Note: the PDK is modified. The flow below ran on ASAP7 with modified .lib files, in which the cells' delays, pin capacitances and power were randomly rescaled. The results are therefore not those of the original ASAP7. The other PDK files (.lef, .gds, wire RC) are unchanged.

File: src/rtl/fifo_pkg.sv
// rtl/fifo_pkg.sv - shared constants, FSM encoding and width helper for the FIFO read packer
package fifo_pkg;

  localparam int DATAWIDTH_DEF = 8;

  typedef enum logic [1:0] {
    ST_RUN   = 2'd0,
    ST_FWAIT = 2'd1,
    ST_FEMIT = 2'd2
  } state_t;

  // Width of a fill counter that must hold every value 0..pack inclusive
  function automatic int fill_cnt_w(input int pack);
    return $clog2(pack + 1);
  endfunction

endpackage

File: src/rtl/fifo_rd_packer.sv
// rtl/fifo_rd_packer.sv - drains a FIFO read port and packs PACK entries per wide output word
module fifo_rd_packer
  import fifo_pkg::*;
#(
  parameter int DATAWIDTH = DATAWIDTH_DEF,
  parameter int PACK      = 4
) (
  input  logic                      clk,
  input  logic                      rst,
  input  logic                      f_empty,
  output logic                      rd_en,
  input  logic [DATAWIDTH-1:0]      fifo_data,
  input  logic                      flush,
  output logic                      o_valid,
  input  logic                      o_ready,
  output logic [PACK*DATAWIDTH-1:0] o_data,
  output logic [PACK-1:0]           o_keep,
  output logic                      flush_done
);

  localparam int             CW   = fill_cnt_w(PACK);
  localparam logic [CW-1:0]  FULL = CW'(PACK);

  state_t                    state;
  state_t                    state_nxt;
  logic [PACK*DATAWIDTH-1:0] acc;
  logic [PACK*DATAWIDTH-1:0] part_data;
  logic [PACK-1:0]           part_keep;
  logic [CW-1:0]             cnt;
  logic [CW-1:0]             eff;
  logic [CW:0]               occ;
  logic                      inflight;
  logic                      out_free;
  logic                      move;
  logic                      femit_load;

  // Slot bookkeeping and pop decision: a pop is only issued if its beat is guaranteed a slot
  always_comb begin
    out_free   = !o_valid || o_ready;
    move       = (cnt == FULL) && out_free;
    eff        = move ? '0 : cnt;
    occ        = {1'b0, eff} + {{CW{1'b0}}, inflight};
    rd_en      = !rst && (state == ST_RUN) && !f_empty && (occ < (CW+1)'(PACK));
    femit_load = (state == ST_FEMIT) && (cnt != '0) && out_free;
    flush_done = (state == ST_FEMIT) && ((cnt == '0) || out_free);
  end

  // Partial word for flush: low cnt entries kept, the rest forced to zero
  always_comb begin
    part_keep = ~({PACK{1'b1}} << cnt);
    part_data = '0;
    for (int k = 0; k < PACK; k++) begin
      if (part_keep[k]) begin
        part_data[k*DATAWIDTH +: DATAWIDTH] = acc[k*DATAWIDTH +: DATAWIDTH];
      end
    end
  end

  // Flush FSM next state: stop popping, let the in-flight beat and any full word drain, then emit
  always_comb begin
    state_nxt = state;
    case (state)
      ST_RUN:   if (flush) state_nxt = ST_FWAIT;
      ST_FWAIT: if (!inflight && (cnt != FULL)) state_nxt = ST_FEMIT;
      ST_FEMIT: if (flush_done) state_nxt = ST_RUN;
      default:  state_nxt = ST_RUN;
    endcase
  end

  // Flush FSM state register
  always_ff @(posedge clk) begin
    if (rst) begin
      state <= ST_RUN;
    end else begin
      state <= state_nxt;
    end
  end

  // Fill count, in-flight tracking and output register
  always_ff @(posedge clk) begin
    if (rst) begin
      cnt      <= '0;
      inflight <= 1'b0;
      o_valid  <= 1'b0;
      o_data   <= '0;
      o_keep   <= '0;
    end else begin
      inflight <= rd_en;
      if (inflight) begin
        cnt <= eff + CW'(1);
      end else if (move || femit_load) begin
        cnt <= '0;
      end
      if (move) begin
        o_data  <= acc;
        o_keep  <= '1;
        o_valid <= 1'b1;
      end else if (femit_load) begin
        o_data  <= part_data;
        o_keep  <= part_keep;
        o_valid <= 1'b1;
      end else if (o_ready) begin
        o_valid <= 1'b0;
      end
    end
  end

  // Capture the arriving FIFO beat into the slot chosen by eff
  always_ff @(posedge clk) begin
    if (!rst && inflight) begin
      for (int k = 0; k < PACK; k++) begin
        if (eff == CW'(k)) begin
          acc[k*DATAWIDTH +: DATAWIDTH] <= fifo_data;
        end
      end
    end
  end

endmodule

File: config.mk
export PLATFORM = asap7
export DESIGN_NAME = fifo_rd_packer
export DESIGN_NICKNAME = d
export VERILOG_FILES = /design/src/rtl/fifo_pkg.sv /design/src/rtl/fifo_rd_packer.sv
export SDC_FILE = /design/constraint.sdc
export NUM_CORES = 1
export LEC_CHECK = 0
export BUFFER_PORTS_ARGS = -buffer_cell BUFx2_ASAP7_75t_R
export CAP_MARGIN = 20
export CORE_MARGIN = 1.5
export CORE_UTILIZATION = 35
export CORNER = TC
export CTS_CLUSTER_SIZE = 30
export DETAILED_ROUTE_END_ITERATION = 8
export PLACE_DENSITY_LB_ADDON = 0.2
export SLEW_MARGIN = 5
export SYNTH_ARGS = -nofsm -noshare
export SYNTH_HDL_FRONTEND = slang
export SYNTH_SLANG_ARGS = --single-unit
export TC_NLDM_LIB_FILES = /design/modified/asap7sc7p5t_AO_RVT_TT_nldm_211120.lib /design/modified/asap7sc7p5t_INVBUF_RVT_TT_nldm_220122.lib /design/modified/asap7sc7p5t_OA_RVT_TT_nldm_211120.lib /design/modified/asap7sc7p5t_SIMPLE_RVT_TT_nldm_211120.lib /design/modified/asap7sc7p5t_SEQ_RVT_TT_nldm_220123.lib
File: constraint.sdc
# times in ps, capacitances in fF
create_clock -name clk -period 505 [get_ports clk]
set_clock_uncertainty 15 [all_clocks]
set_input_delay 25.25 -clock clk [delete_from_list [all_inputs] [get_ports clk]]
set_output_delay 25.25 -clock clk [all_outputs]
set_load 1 [all_outputs]
File: asap7_excerpts/config.mk
# From asap7/config.mk (excerpt)
# The design's config.mk overrides what is set with ?=.
export DONT_USE_CELLS          = *x1p*_ASAP7* *xp*_ASAP7*
export DONT_USE_CELLS          += SDF* ICG*
export IO_PLACER_H             ?= M4
export IO_PLACER_V             ?= M5
export PLACE_DENSITY ?= 0.60
export MIN_ROUTING_LAYER       ?= M2
export MIN_CLK_ROUTING_LAYER   ?= M4
export MAX_ROUTING_LAYER       ?= M7
File: asap7_excerpts/tech.lef
# From asap7/lef/asap7_tech_1x_201209.lef (excerpt)
LAYER M2
  TYPE ROUTING ;
  DIRECTION HORIZONTAL ;
  WIDTH 0.018 ;
  PITCH 0.045 0.036 ;
END M2
LAYER M3
  TYPE ROUTING ;
  DIRECTION VERTICAL ;
  PITCH 0.036 ;
  WIDTH 0.018 ;
END M3
LAYER M4
  TYPE ROUTING ;
  DIRECTION HORIZONTAL ;
  PITCH 0.048 ;
  WIDTH 0.024 ;
END M4
LAYER M5
  TYPE ROUTING ;
  DIRECTION VERTICAL ;
  PITCH 0.048 ;
  WIDTH 0.024 ;
END M5
LAYER M6
  TYPE ROUTING ;
  DIRECTION HORIZONTAL ;
  PITCH 0.064 ;
  WIDTH 0.032 ;
END M6
LAYER M7
  TYPE ROUTING ;
  DIRECTION VERTICAL ;
  PITCH 0.064 ;
  WIDTH 0.032 ;
  TYPE ROUTING ;
  DIRECTION VERTICAL ;
END M7
# From asap7/lef/asap7sc7p5t_28_R_1x_220121a.lef (excerpt)
SITE asap7sc7p5t
  CLASS CORE ;
  SIZE 0.054 BY 0.270 ;
END asap7sc7p5t
File: asap7_excerpts/setRC.tcl
# From asap7/setRC.tcl (excerpt)
# Resistance in kohm and capacitance in fF, per um of wire. Final timing uses extracted values instead.
set_layer_rc -layer M2 -resistance 4.62311E-02 -capacitance 1.84542E-01
set_layer_rc -layer M3 -resistance 3.63251E-02 -capacitance 1.53955E-01
set_layer_rc -layer M4 -resistance 2.03083E-02 -capacitance 1.89434E-01
set_layer_rc -layer M5 -resistance 1.93005E-02 -capacitance 1.71593E-01
set_layer_rc -layer M6 -resistance 1.18619E-02 -capacitance 1.76146E-01
set_layer_rc -layer M7 -resistance 1.25311E-02 -capacitance 1.47030E-01
set_wire_rc -signal -resistance 3.23151E-02 -capacitance 1.73323E-01
set_wire_rc -clock -resistance 5.13971E-02 -capacitance 1.44549E-01
File: asap7_excerpts/modified/cells.lib
/* Modified .lib (not the original ASAP7 values) */
/* Excerpt of the modified library that the flow read. It holds, for a selection of cell families,
   the type with the most total area after synthesis of the first run. It also covers part of the
   worst setup path after layout of the first run. Some of that path's arcs have their delay table,
   with only the index points near the path's slews and loads. The other tables are samples, cut to
   their first index points. All files have the units and conditions of the first. Other cells,
   attributes and tables are omitted. */
/* /design/modified/asap7sc7p5t_AO_RVT_TT_nldm_211120.lib (modified) */
library (asap7sc7p5t_AO_RVT_TT_nldm_211120) {
  delay_model : table_lookup;
  capacitive_load_unit (1,ff);
  leakage_power_unit : "1pW";
  time_unit : "1ps";
  voltage_unit : "1V";
  nom_voltage : 0.7;
  lu_table_template (delay_template_7x7_x1) {
    variable_1 : input_net_transition;
    variable_2 : total_output_net_capacitance;
  }
  power_lut_template (power_template_7x7_x1) {
    variable_1 : input_transition_time;
    variable_2 : total_output_net_capacitance;
  }
  cell (AO21x1_ASAP7_75t_R) {
    area : 0.08748;
    leakage_power () {
      value : 148.026;
    }
    pin (Y) {
      direction : output;
      function : "(A1 * A2) + (B)";
      timing () {
        related_pin : "A1";
        timing_sense : positive_unate;
        timing_type : combinational;
        cell_rise (delay_template_7x7_x1) {
          index_1 ("5, 10, 20");
          index_2 ("0.72, 1.44");
          values ( \
            "18.8479, 22.5473", \
            "20.1003, 23.7979", \
            "22.4008, 26.1023" \
          );
        }
      }
      internal_power () {
        related_pin : "B";
        when : "(!A1 * !A2)";
        rise_power (power_template_7x7_x1) {
          index_1 ("5, 10");
          index_2 ("0.72, 1.44, 2.88");
          values ( \
            "0.117244, 0.121946, 0.125796", \
            "0.112418, 0.116855, 0.120846" \
          );
        }
      }
    }
    pin (A1) {
      direction : input;
      capacitance : 0.528224;
    }
    pin (A2) {
      direction : input;
      capacitance : 0.541519;
    }
    pin (B) {
      direction : input;
      capacitance : 0.5422;
    }
  }
}
/* /design/modified/asap7sc7p5t_INVBUF_RVT_TT_nldm_220122.lib (modified) */
library (asap7sc7p5t_INVBUF_RVT_TT_nldm_211120) {
  lu_table_template (delay_template_7x7_x1) {
    variable_1 : input_net_transition;
    variable_2 : total_output_net_capacitance;
  }
  cell (BUFx2_ASAP7_75t_R) {
    area : 0.0729;
    leakage_power () {
      value : 270.123;
    }
    pin (Y) {
      direction : output;
      function : "A";
      timing () {
        related_pin : "A";
        timing_sense : positive_unate;
        timing_type : combinational;
        cell_fall (delay_template_7x7_x1) {
          index_1 ("10, 20");
          index_2 ("1.44, 2.88");
          values ( \
            "37.8901, 43.6624", \
            "44.8085, 50.4199" \
          );
        }
      }
    }
    pin (A) {
      direction : input;
      capacitance : 0.694563;
    }
  }
  cell (BUFx3_ASAP7_75t_R) {
    area : 0.08748;
    pin (Y) {
      direction : output;
      function : "A";
      timing () {
        related_pin : "A";
        timing_sense : positive_unate;
        timing_type : combinational;
        cell_fall (delay_template_7x7_x1) {
          index_1 ("40, 80");
          index_2 ("1.44, 2.88, 5.76, 11.52");
          values ( \
            "53.0698, 57.4483, 64.7057, 77.2968", \
            "69.1878, 73.8983, 81.579, 94.6008" \
          );
        }
      }
    }
    pin (A) {
      direction : input;
      capacitance : 0.818467;
    }
  }
  cell (INVx1_ASAP7_75t_R) {
    area : 0.04374;
    leakage_power () {
      value : 107.433;
    }
    pin (Y) {
      direction : output;
      function : "!A";
      timing () {
        related_pin : "A";
        timing_sense : negative_unate;
        timing_type : combinational;
        cell_rise (delay_template_7x7_x1) {
          index_1 ("5, 10, 20");
          index_2 ("0.72, 1.44");
          values ( \
            "12.9164, 18.4031", \
            "16.2678, 21.7217", \
            "21.6793, 28.5523" \
          );
        }
      }
    }
    pin (A) {
      direction : input;
      capacitance : 0.712917;
    }
  }
}
/* /design/modified/asap7sc7p5t_OA_RVT_TT_nldm_211120.lib (modified) */
library (asap7sc7p5t_OA_RVT_TT_nldm_211120) {
  lu_table_template (delay_template_7x7_x1) {
    variable_1 : input_net_transition;
    variable_2 : total_output_net_capacitance;
  }
  cell (OA211x2_ASAP7_75t_R) {
    area : 0.11664;
    leakage_power () {
      value : 210.733;
    }
    pin (Y) {
      direction : output;
      function : "(A1 * B * C) + (A2 * B * C)";
      timing () {
        related_pin : "A1";
        timing_sense : positive_unate;
        timing_type : combinational;
        cell_rise (delay_template_7x7_x1) {
          index_1 ("5, 10, 20");
          index_2 ("1.44, 2.88, 5.76");
          values ( \
            "47.67, 55.2565, 67.9228", \
            "50.2233, 57.8192, 70.4706", \
            "55.8317, 63.4002, 76.0142" \
          );
        }
      }
    }
    pin (A1) {
      direction : input;
      capacitance : 0.702852;
    }
    pin (A2) {
      direction : input;
      capacitance : 0.744348;
    }
    pin (B) {
      direction : input;
      capacitance : 0.567089;
    }
    pin (C) {
      direction : input;
      capacitance : 0.582414;
    }
  }
}
/* /design/modified/asap7sc7p5t_SIMPLE_RVT_TT_nldm_211120.lib (modified) */
library (asap7sc7p5t_SIMPLE_RVT_TT_nldm_211120) {
  lu_table_template (delay_template_7x7_x1) {
    variable_1 : input_net_transition;
    variable_2 : total_output_net_capacitance;
  }
  power_lut_template (power_template_7x7_x1) {
    variable_1 : input_transition_time;
    variable_2 : total_output_net_capacitance;
  }
  cell (AND2x2_ASAP7_75t_R) {
    area : 0.08748;
    leakage_power () {
      value : 161.769;
    }
    pin (Y) {
      direction : output;
      function : "(A * B)";
    }
    pin (A) {
      direction : input;
      capacitance : 0.686323;
    }
    pin (B) {
      direction : input;
      capacitance : 0.747377;
    }
  }
  cell (AND5x1_ASAP7_75t_R) {
    area : 0.11664;
    pin (Y) {
      direction : output;
      function : "(A * B * C * D * E)";
      timing () {
        related_pin : "D";
        timing_sense : positive_unate;
        timing_type : combinational;
        cell_fall (delay_template_7x7_x1) {
          index_1 ("20, 40");
          index_2 ("5.76, 11.52");
          values ( \
            "58.1938, 83.0809", \
            "67.237, 92.1289" \
          );
        }
      }
    }
    pin (A) {
      direction : input;
      capacitance : 0.731945;
    }
    pin (B) {
      direction : input;
      capacitance : 0.66408;
    }
    pin (C) {
      direction : input;
      capacitance : 0.662762;
    }
    pin (D) {
      direction : input;
      capacitance : 0.664806;
    }
    pin (E) {
      direction : input;
      capacitance : 0.717134;
    }
  }
  cell (NAND2x1_ASAP7_75t_R) {
    area : 0.08748;
    leakage_power () {
      value : 123.168;
    }
    pin (Y) {
      direction : output;
      function : "(!A) + (!B)";
      timing () {
        related_pin : "A";
        timing_sense : negative_unate;
        timing_type : combinational;
        cell_rise (delay_template_7x7_x1) {
          index_1 ("5, 10, 20");
          index_2 ("0.72, 1.44");
          values ( \
            "12.7638, 16.4098", \
            "14.8738, 18.6394", \
            "19.3734, 23.068" \
          );
        }
      }
    }
    pin (A) {
      direction : input;
      capacitance : 1.0694;
    }
    pin (B) {
      direction : input;
      capacitance : 1.06956;
    }
  }
  cell (NOR2x1_ASAP7_75t_R) {
    area : 0.08748;
    leakage_power () {
      value : 120.632;
    }
    pin (Y) {
      direction : output;
      function : "(!A * !B)";
      timing () {
        related_pin : "A";
        timing_sense : negative_unate;
        timing_type : combinational;
        cell_rise (delay_template_7x7_x1) {
          index_1 ("5, 10");
          index_2 ("0.72, 1.44");
          values ( \
            "10.3507, 13.4797", \
            "12.0276, 15.1813" \
          );
        }
      }
      internal_power () {
        related_pin : "B";
        rise_power (power_template_7x7_x1) {
          index_1 ("5, 10, 20");
          index_2 ("0.72, 1.44");
          values ( \
            "0.396861, 0.404639", \
            "0.384279, 0.396247", \
            "0.37564, 0.382017" \
          );
        }
      }
    }
    pin (A) {
      direction : input;
      capacitance : 1.19162;
    }
    pin (B) {
      direction : input;
      capacitance : 1.21044;
    }
  }
  cell (OR3x1_ASAP7_75t_R) {
    area : 0.08748;
    leakage_power () {
      value : 130.398;
    }
    pin (Y) {
      direction : output;
      function : "(A) + (B) + (C)";
      timing () {
        related_pin : "B";
        timing_sense : positive_unate;
        timing_type : combinational;
        cell_fall (delay_template_7x7_x1) {
          index_1 ("10, 20, 40, 80");
          index_2 ("0.72, 1.44, 2.88");
          values ( \
            "41.9988, 47.2696, 55.9982", \
            "45.5202, 50.7932, 59.5168", \
            "52.1062, 57.4435, 66.2386", \
            "62.0209, 67.6306, 76.7349" \
          );
        }
      }
    }
    pin (A) {
      direction : input;
      capacitance : 0.757132;
    }
    pin (B) {
      direction : input;
      capacitance : 0.707919;
    }
    pin (C) {
      direction : input;
      capacitance : 0.708285;
    }
  }
  cell (XOR2x2_ASAP7_75t_R) {
    area : 0.16038;
    leakage_power () {
      value : 251.26;
    }
    pin (Y) {
      direction : output;
      function : "(A * !B) + (!A * B)";
      timing () {
        related_pin : "A";
        timing_sense : positive_unate;
        timing_type : combinational;
        when : "!B";
        cell_rise (delay_template_7x7_x1) {
          index_1 ("5, 10, 20");
          index_2 ("1.44, 2.88, 5.76");
          values ( \
            "39.6434, 46.3667, 57.8894", \
            "41.7194, 48.4382, 59.9607", \
            "45.5688, 52.2562, 63.7386" \
          );
        }
      }
    }
    pin (A) {
      direction : input;
      capacitance : 0.893212;
    }
    pin (B) {
      direction : input;
      capacitance : 0.94287;
    }
  }
}
/* /design/modified/asap7sc7p5t_SEQ_RVT_TT_nldm_220123.lib (modified) */
library (asap7sc7p5t_SEQ_RVT_TT_nldm_220123) {
  lu_table_template (delay_template_7x7) {
    variable_1 : input_net_transition;
    variable_2 : total_output_net_capacitance;
  }
  power_lut_template (passive_power_template_7x1) {
    variable_1 : input_transition_time;
  }
  cell (DFFHQNx1_ASAP7_75t_R) {
    area : 0.2916;
    leakage_power () {
      value : 241.224;
    }
    pin (QN) {
      direction : output;
      function : "IQN";
      timing () {
        related_pin : "CLK";
        timing_sense : non_unate;
        timing_type : rising_edge;
        cell_fall (delay_template_7x7) {
          index_1 ("40, 80, 160");
          index_2 ("1.44, 2.88");
          values ( \
            "87.6145, 99.5024", \
            "98.6777, 110.572", \
            "113.598, 125.488" \
          );
        }
      }
    }
    pin (CLK) {
      direction : input;
      capacitance : 0.688367;
      internal_power () {
        when : "(!D * !QN)";
        fall_power (passive_power_template_7x1) {
          index_1 ("5, 10, 20");
          values ( \
            "0.665651, 0.66167, 0.654827" \
          );
        }
      }
    }
    pin (D) {
      direction : input;
      capacitance : 0.810292;
    }
    ff (IQN,IQNN) {
      clocked_on : "CLK";
      next_state : "!D";
    }
  }
}
Results with the modified .lib:
# The excerpt's cells in the synthesized netlist of the first run
[synth_cell_usage]
columns = ["cell_type", "n", "total_area_um2"]
rows = [
  ["DFFHQNx1", 75, 21.870],
  ["NOR2x1", 52, 4.549],
  ["AO21x1", 45, 3.937],
  ["OA211x2", 29, 3.383],
  ["INVx1", 59, 2.581],
  ["BUFx2", 21, 1.531],
  ["BUFx3", 13, 1.137],
  ["OR3x1", 11, 0.962],
  ["NAND2x1", 9, 0.787],
  ["AND2x2", 5, 0.437],
  ["AND5x1", 2, 0.233],
  ["XOR2x2", 1, 0.160],
  ["types not in the excerpt (13)", 51, 6.109],
  ["total", 373, 47.677],
]

# Slew, load and delay along the final worst setup path of the first run
# Extracted parasitics: loads include the wires, and delays are computed at the effective capacitance, not at the whole load.
[layout_path_start]
path_type = "register to output"
launch_clk_at_ps = 140.1
[layout_path_arcs]
columns = ["cell_type", "pins", "edge_in_out", "wire_delay_in_ps", "input_slew_ps", "output_load_fF", "cell_delay_ps", "t_out_ps"]
rows = [
  ["DFFHQNx1", "CLK -> QN", "rise -> fall", 0.0, 54.9, 2.60, 101.3, 241.3],
  ["BUFx3", "A -> Y", "fall -> fall", 0.2, 47.9, 4.63, 65.1, 306.5],
  ["OR3x1", "B -> Y", "fall -> fall", 0.2, 31.3, 1.77, 56.5, 363.2],
  ["AND5x1", "D -> Y", "fall -> fall", 0.2, 30.9, 0.76, 41.5, 405.0],
  ["BUFx2", "A -> Y", "fall -> fall", 0.1, 12.5, 1.15, 38.4, 443.4],
]
[layout_path_end]
arrival_time_ps = 443.6
t_required_ps = 464.8
setup_slack_ps = 21.2

Results with the modified .lib:
==> impl_results.md, run 1 <==
- Crit path time final: 484 ps
- CP max stage cell: DFFHQNx1
- Synth Cell Area: 47.7 µm²
- Vias per inst: 5.98
- Worst R2R Start: state[1]
- N_diodes: 0
- Leakage: 81.5 nW
- Final nets: 471
- Fin util: 43.4%
- Die extent in y: 14.7 µm
- Synthesis-to-layout area growth: 19.9%
- Crit path kind: register to output pin
- Cell count along the critical path: 4
- Seq cells post-synth: 75
- Initial drt markers: 102
- Relative slew slack: 37.9%
- DP Area: 51.9 µm²
- Commonest cells after routing, fill and taps aside: BUFx2, DFFHQNx1, INVx1
- Worst setup SP type: register
- Design area: 57.2 µm²
- Clock Sinks: 75
- Total power draw: 0.454 mW
- Layout Cells excl Fill: 547
- # fillers: 706
- FF-to-FF End: o_data[0]
- IO Port Bufs: 51
- Area contributors post-synth: DFFHQNx1, NOR2x1, AO21x1
- CTS buffer count: 9
- Syn Area/Cell: 0.128 µm²
- CP top delay family: buffers and inverters
- Worst hold start: rst
- Post-Synthesis Net Count: 386
- Yosys top cell area share: 45.9%
- CP Data Arrival Time: 444 ps
- Largest net degree at the start of global routing: 29
- Vias: 3,271
- Total negative slack: 0 ps
- Fmax: 2070 MHz
- Pwr dens: 7930 mW/mm²
- WP buf/inv: 2
- Remaining global-route overflow: 0
- TritonCTS clock tree: built
- Root buf cell: BUFx4
- Slew Viols, Final: 0
- Crit path required time: 465 ps
- Initial Utilization: 36.2%
- RSZ-0062 raised after global routing: false
- Max VDD drop: 0.00197 V
- Die Wd: 14.7 µm
- Worst-Margin Slew: 199 ps
- Largest area contributor in the netlist: DFFHQNx1
- Std-Cell Core Area: 132 µm²
- Hold path depth: 4
- CP Capture Type: output pin
- Dpl hpwl: 649 µm
- Synth unique cells: 25
- Clock buffer depth: 2
- Final setup fails: 0
- Commonest non-fill, non-tap cell in the layout: BUFx2
- First-pass GRT wire length: 1.53 mm
- Drt first pass iters: 2
- Wire length per cell: 1.72 µm
- Clk pin slew, worst setup/hold paths: 55 ps
- Max stage delay on crit path: 101 ps
- Final hold vios: 0
- Final worst-path cycle share: 95.8%
- # DRC: 0
- Share of cells above drive strength 1: 38.4%
- Worst Hold Endpoint: cnt[2]
- Htree depth: 3
- Clk Latency, worst-skew pair: 141 ps
- Gpl congestion: 0.526
- Critical path cell sequence: BUFx3 -> OR3x1 -> AND5x1 -> BUFx2
- Final WL: 941 µm
- Total Routing Usage GR: 5.59%
- Cell Count Post-Placement: 482
- Yosys warnings: 1
- Max_cap viols: 0
- Max FO, Critical Path: 5
- Vias in the first global route: 3,175
- Mapped Cells: 373
- FP Rows: 42
- # IOs: 52
- Status: finished, final reports clean
- Die area: 215 µm²
- Post-route ant nets: 0
- Seq/Total Area, Yosys: 45.9%
- Hold Crit Class: primary input to register
- Flop2flop setup slack: 24 ps
- Cell depth of the worst flop-to-flop path: 5
==> cells by family (layout without fill, tap and decap cells) <==
family                    Yosys count  in the layout  share of synthesized area (%)
xor gates and xnor gates            1              1                          0.336
DFF                                75             75                           45.9
AOI/OAI and AO/OA                 108            108                           24.5
and+or+nand+nor                    89             89                           16.6
buffers and inverters             100            190                           12.7
==> power breakdown <==
part | internal [mW] | total (mW) | switching [mW]
combinational | 0.0408 | 0.0645 | 0.0237
clock | 0.0579 | 0.141 | 0.0826
sequential | 0.234 | 0.248 | 0.0141
==> layout make-up <==
type                    instances  area [µm²]  share of cell area [%]
flip-flops and latches         75        21.9                    38.3
multi-input cells             198        19.8                    34.7
repair buffers                113        8.81                    15.4
inverters                      61        2.73                    4.77
well taps                      84        2.45                    4.28
clock buffers                  11        1.06                    1.86
clock inverters                 5       0.423                   0.739
==> synthesized netlist by cell type <==
cell type and instances:
DFFHQNx1 75, AO32x1 10, BUFx2 21, BUFx3 13, BUFx6f 3, OR3x1 11, OA21x2 9, OA211x2 29
BUFx4f 2, OR4x1 1, AND5x1 2, AND3x1 5, AND2x2 5, OAI21x1 2, AND4x1 1, INVx1 59
OR5x1 1, INVx3 2, OR2x2 2, NOR2x1 52, AOI21x1 4, XOR2x2 1, AOI211x1 9, AO21x1 45
NAND2x1 9
==> tightest hold or removal path, cell delays in order <==
cell and delay [ps]:
BUFx2 25, BUFx3 55, INVx1 50, AO32x1 40
==> how the worst max path moves through the flow <==
stage                            end    start
after floorplan              acc[14]   cnt[2]
after global placement    o_data[12]   cnt[1]
after detailed placement  o_data[13]   cnt[1]
after CTS                      rd_en   cnt[2]
after global routing           rd_en  o_valid
final                          rd_en   cnt[0]
==> metrics by stage <==
| stage | setup WS, ps | hold WS, ps |
|---|---|---|
| after floorplan | 13.7 | 18.4 |
| after global placement | 46.9 | 63.8 |
| after detailed placement | 38.1 | 65.4 |
| after CTS | 2.85 | 0.519 |
| after global routing | 2.35 | 8.00 |
| final | 21.2 | 10.2 |
==> flip-flops by register name, indices dropped and copies added, names as in the netlist <==
signal	flops
acc	32
state	2
o_keep	4
inflight	1
cnt	3
o_data	32
o_valid	1
==> repair_timing <==
action                     in CTS  in global routing
setup endpoints to repair       1                  1
gates resized for setup         3                  2
setup buffers                   1                  4
hold endpoints to repair       42                  1
hold buffers                   43                  1
pin swaps                       0                  0
==> per-layer routing <==
layer | track usage (%) | vias to the layer above | wire [µm]
M2 | 13.2 | 1709 | 427
M1 | - | 1387 | -
M4 | 1.89 | 40 | 60
M5 | 1.92 | 0 | 30
M7 | 0 | - | 0
M3 | 10.3 | 135 | 423
M6 | 0 | 0 | 0
Note: power is estimated with default switching activity, not from simulation.
==> run 2: changes to the inputs <==
--- a/config.mk
+++ b/config.mk
@@ -5,6 +5,7 @@
 export SDC_FILE = /design/constraint.sdc
 export NUM_CORES = 1
 export LEC_CHECK = 0
+export ABC_AREA = 1
 export BUFFER_PORTS_ARGS = -buffer_cell BUFx2_ASAP7_75t_R
 export CAP_MARGIN = 20
 export CORE_MARGIN = 1.5
Results with the modified .lib:
==> impl_results.md, run 2 <==
- # IOs: 52
- Vias in the first global route: 3,231
- FF/Latch Area: 21.9 µm²
- Most common cell in the synthesized netlist: INVx1
- Std-Cell Core Area: 139 µm²
- Biggest regs: acc (32), o_data (32), o_keep (4)
- Root buf cell: BUFx4
- CP max stage cell: DFFHQNx1
- DR WL M3: 399 µm
- Synth Cell Area: 50.0 µm²
- Crit path kind: register to output pin
- N_diodes: 0
- Final worst-path cycle share: 96.3%
- Share of cells above drive strength 1: 28.1%
- Crit path time final: 487 ps
- Final WL: 939 µm
- Relative slew slack: 19.5%
- Clock Sinks: 75
- Total Routing Usage GR: 5.39%
- P_sw: 0.143 mW
- Max FO, Critical Path: 3
- Clock buffer depth: 2
- Sequential share of power: 51.6%
- Commonest non-fill, non-tap cell in the layout: BUFx2
- TritonCTS clock tree: built
- Largest net degree at the start of global routing: 34
- Yosys warnings: 1
- Drt first pass iters: 4
- Vias per inst: 5.62
- Max_cap viols: 0
- CP Data Arrival Time: 446 ps
- M4 wire len: 51 µm
- CP Capture Type: output pin
- Initial Utilization: 36.1%
- IO Port Bufs: 51
- FP Rows: 43
- Area contributors post-synth: DFFHQNx1, AOI21x1, AO21x1
- Seq/Total Area, Yosys: 43.7%
- Clock power share: 28.8%
- Area of the multi-input gates: 22.8 µm²
- Yosys top cell area share: 43.7%
- Htree depth: 3
- Largest area contributor in the netlist: DFFHQNx1
- Pwr dens: 8030 mW/mm²
- Hold Crit Class: primary input to register
- Final nets: 517
- Post-synth ARST share: 0%
- Post-route ant nets: 0
- Commonest cells after routing, fill and taps aside: BUFx2, INVx1, DFFHQNx1
- WHS: 7.38 ps
- Seq cells post-synth: 75
- First-pass GRT wire length: 1.57 mm
- Fin util: 43.6%
- Die extent in y: 15.0 µm
- Final hold vios: 0
- Worst setup SP type: register
- # DRC: 0
- Syn Area/Cell: 0.123 µm²
- DRT M2 WL: 457 µm
- Synth unique cells: 17
- Max stage delay on crit path: 95 ps
- Crit path required time: 465 ps
- Final setup fails: 0
- Ys flop type: DFFHQNx1
- Critical path cell sequence: INVx1 -> OR4x1 -> AOI211x1 -> BUFx3
- Slew Viols, Final: 0
- Clk Latency, worst-skew pair: 142 ps
- Status: finished, final reports clean
- Synthesis-to-layout area growth: 20.8%
- WP buf/inv: 2
- Clk pin slew, worst setup/hold paths: 58 ps
- Total negative slack: 0 ps
- Die area: 224 µm²
- Dpl hpwl: 679 µm
- Most instantiated cells after synthesis: INVx1, DFFHQNx1, AOI21x1
- Switching share of power: 29.6%
- Post-Synthesis Net Count: 418
- Max VDD drop: 0.00219 V
- # fillers: 791
- Gpl congestion: 0.544
- CP top delay family: buffers and inverters
- Power Internal: 0.341 mW
- Initial drt markers: 66
- Fmax: 2060 MHz
- Remaining global-route overflow: 0
- CTS buffer count: 9
- Die Wd: 15.0 µm
- Leakage: 74.3 nW
- RSZ-0062 raised after global routing: false
- Mapped Cells: 405
- Worst-Margin Slew: 257 ps
- Vias: 3,344
- Logic gate share of total power: 19.6%
- Wire length per cell: 1.58 µm
[run 2: worst paths after layout]
check | start | end | slack (ps) | cells after the start
hold reg to reg | o_keep[0] | o_keep[0] | 62 | 1
setup reg to reg | cnt[2] | acc[0] | 23 | 5
setup / recovery | state[1] | rd_en | 18 | 4
hold / removal | fifo_data[4] | acc[28] | 7 | 5
[run 2: cell families (layout without fill, tap and decap cells)]
group	count (synthesis)	count (layout)	share of synthesized area, %
compound gates	129	129	27.5
flops	75	75	43.7
buf+inv	101	205	10.7
simple gates	100	100	18.1
[run 2: routing by layer]
layer / vias up / share of wire (%) / global-route usage (%)
M1: 1454 / - / -
M2: 1743 / 49 / 13.5
M3: 117 / 42 / 9.27
M4: 30 / 5.4 / 1.40
M5: 0 / 3.2 / 2.35
M6: 0 / 0 / 0
M7: - / 0 / 0
[run 2: tightest hold or removal path, cell delays in order]
cell and delay [ps]:
BUFx2 28, BUFx2 36, BUFx2 36, BUFx2 42, AO21x1 28
[run 2: through the flow]
stage	cells	setup WS [ps]	cell area [µm²]	total power [mW]
final	595	18.5	60.4	0.485
after global placement	531	69.0	55.3	0.342
after floorplan	405	71.9	50.0	0.331
after detailed placement	531	63.4	55.3	0.343
after global routing	595	0.527	60.4	0.500
after CTS	594	6.10	60.3	0.488
[run 2: cell type report]
class                   instances  area share, %
multi-input cells             229           37.7
flip-flops and latches         75           36.3
repair buffers                106           13.3
inverters                      83           6.11
well taps                      86           4.15
clock buffers                  10           1.64
clock inverters                 6          0.773
[run 2: power by group through the flow]
| stage | Clock [mW] | Sequential (mW) | Combinational (mW) |
|---|---|---|---|
| 2_1_floorplan | 0 | 0.259 | 0.0724 |
| 3_3_place_gp | 0 | 0.260 | 0.0828 |
| 3_5_place_dp | 0 | 0.260 | 0.0830 |
| 4_1_cts | 0.142 | 0.250 | 0.0958 |
| 5_1_grt | 0.148 | 0.251 | 0.101 |
| 6_report | 0.140 | 0.250 | 0.0951 |
[run 2: repair_timing]
item,4_1_cts,5_1_grt
cloned,0,0
setup buffers,3,1
pin swaps,1,1
endpoints found under the hold margin,74,0
setup endpoints to repair,2,1
hold buffers,44,0
gates resized for setup,2,1
==> run 3: changes to the inputs <==
--- a/config.mk
+++ b/config.mk
@@ -13,6 +13,7 @@
 export CORNER = TC
 export CTS_CLUSTER_SIZE = 30
 export DETAILED_ROUTE_END_ITERATION = 8
+export MAX_ROUTING_LAYER = M5
 export PLACE_DENSITY_LB_ADDON = 0.2
 export SLEW_MARGIN = 5
 export SYNTH_ARGS = -nofsm -noshare
==> constraint.sdc (replaced) <==
# times in ps, capacitances in fF
create_clock -name clk -period 505 [get_ports clk]
set_clock_uncertainty 15 [all_clocks]
set_input_delay 50.5 -clock clk [delete_from_list [all_inputs] [get_ports clk]]
set_output_delay 50.5 -clock clk [all_outputs]
set_load 1 [all_outputs]
Results with the modified .lib:
==> impl_results.md, run 3 (same netlist as run 2, synthesis figures left out) <==
- Root buf cell: BUFx4
- Final WL: 939 µm
- Cell count along the critical path: 5
- Synthesis-to-layout area growth: 20.3%
- IO Port Bufs: 51
- Wire length per cell: 1.59 µm
- M4 wire len: 58 µm
- Hold path depth: 5
- Initial drt markers: 77
- Crit path time final: 497 ps
- WP buf/inv: 2
- Critical path cell sequence: NAND2x2 -> INVx3 -> AOI21x1 -> AOI211x1 -> BUFx3
- Final nets: 513
- Vias per inst: 5.69
- Relative slew slack: 19.8%
- Dpl hpwl: 682 µm
- DR WL M3: 403 µm
- Clock buffer depth: 2
- CP Capture Type: output pin
- Worst-Margin Slew: 257 ps
- Initial Utilization: 36.1%
- Final setup fails: 0
- # IOs: 52
- # DRC: 0
- Die area: 224 µm²
- Largest net degree at the start of global routing: 34
- Status: finished, final reports clean
- CTS buffer count: 9
- Htree depth: 3
- Design area: 60.1 µm²
- Crit path required time: 440 ps
- Leakage: 74.0 nW
- DP Area: 55.3 µm²
- Pwr dens: 7980 mW/mm²
- Post-route ant nets: 0
- Commonest cells after routing, fill and taps aside: BUFx2, INVx1, DFFHQNx1
- Max VDD drop: 0.00199 V
- CP Data Arrival Time: 431 ps
- Drt first pass iters: 3
- Final worst-path cycle share: 98.3%
- Clk Latency, worst-skew pair: 141 ps
- Std-Cell Core Area: 139 µm²
- Biggest regs: acc (32), o_data (32), o_keep (4)
- Fmax: 2010 MHz
- Final hold vios: 0
- Cell depth of the worst flop-to-flop path: 7
- Gpl congestion: 0.602
- Max stage delay on crit path: 133 ps
- Total Routing Usage GR: 7.08%
- Commonest non-fill, non-tap cell in the layout: BUFx2
- Crit path kind: register to output pin
- FP Rows: 43
- CP top delay family: flip-flops
- Max FO, Critical Path: 5
- Die extent in y: 15.0 µm
- Share of cells above drive strength 1: 28.2%
- N_diodes: 0
- Vias in the first global route: 3,192
- Fin util: 43.4%
- TritonCTS clock tree: built
- Max_cap viols: 0
- CP max stage cell: DFFHQNx2
- Clock Sinks: 75
- Remaining global-route overflow: 0
- RSZ-0062 raised after global routing: true
- Hold Crit Class: primary input to register
- Vias: 3,356
- Slew Viols, Final: 0
- First-pass GRT wire length: 1.57 mm
- Clk pin slew, worst setup/hold paths: 54 ps
- Die Wd: 15.0 µm
- Worst setup SP type: register
- DRT M2 WL: 441 µm
-- run 3: cell types whose count changed in the layout (fill, tap and decap cells not counted), sizes merged --
| cell | previous run | this run |
|---|---|---|
| BUF | 116 | 113 |
| INV | 89 | 87 |
-- run 3: timing repair --
item                       in CTS  in global routing
gates resized for setup         5                  5
setup endpoints to repair       2                  2
hold buffers                   38                  1
setup buffers                   3                  2
gates cloned                    0                  0
hold endpoints to repair       43                  1
pin swaps                       2                  2
-- run 3: final timing paths --
check	start	to	slack (ps)
min reg2reg	o_keep[0]	o_keep[0]	62
max	cnt[1]	rd_en	8
max reg2reg	cnt[1]	o_data[17]	27
min	o_ready	o_keep[2]	7
-- run 3: metal layers --
layer	part of all wire [%]	track usage, %
M7	0	-
M6	0	-
M5	3.8	2.45
M4	6.2	1.70
M3	43	9.29
M2	47	13.4
-- run 3: area by class of cell --
type	count	area, µm²
Multi-Input combinational cell	229	22.8
Sequential cell	75	21.9
Fill cell	730	78.4
Inverter	83	3.75
Clock inverter	4	0.277
Timing Repair Buffer	102	7.77
Clock buffer	11	1.06
Tap cell	86	2.51
-- run 3: tightest hold or removal path, delay by kind of cell --
family,cells,cell delay (ps)
and+or+nand+nor,1,29
AOI/OAI and AO/OA,3,82
buffers and inverters,1,29
-- run 3: stage by stage --
step                      setup slack [ps]  hold WS, ps  total power [mW]  setup TNS [ps]  cells
after floorplan                       71.9         43.6             0.331               0    405
after global placement                69.2         64.1             0.342               0    531
after detailed placement              63.5         64.5             0.343               0    531
after CTS                            -1.43       0.0379             0.481           -1.43    587
after global routing                 -14.7         6.55             0.495           -17.8    590
final                                 8.37         6.54             0.480               0    590
-- run 3: power breakdown --
part | internal [mW] | switching, mW
clock | 0.0550 | 0.0791
sequential | 0.239 | 0.0116
combinational | 0.0464 | 0.0488
total | 0.340 | 0.140
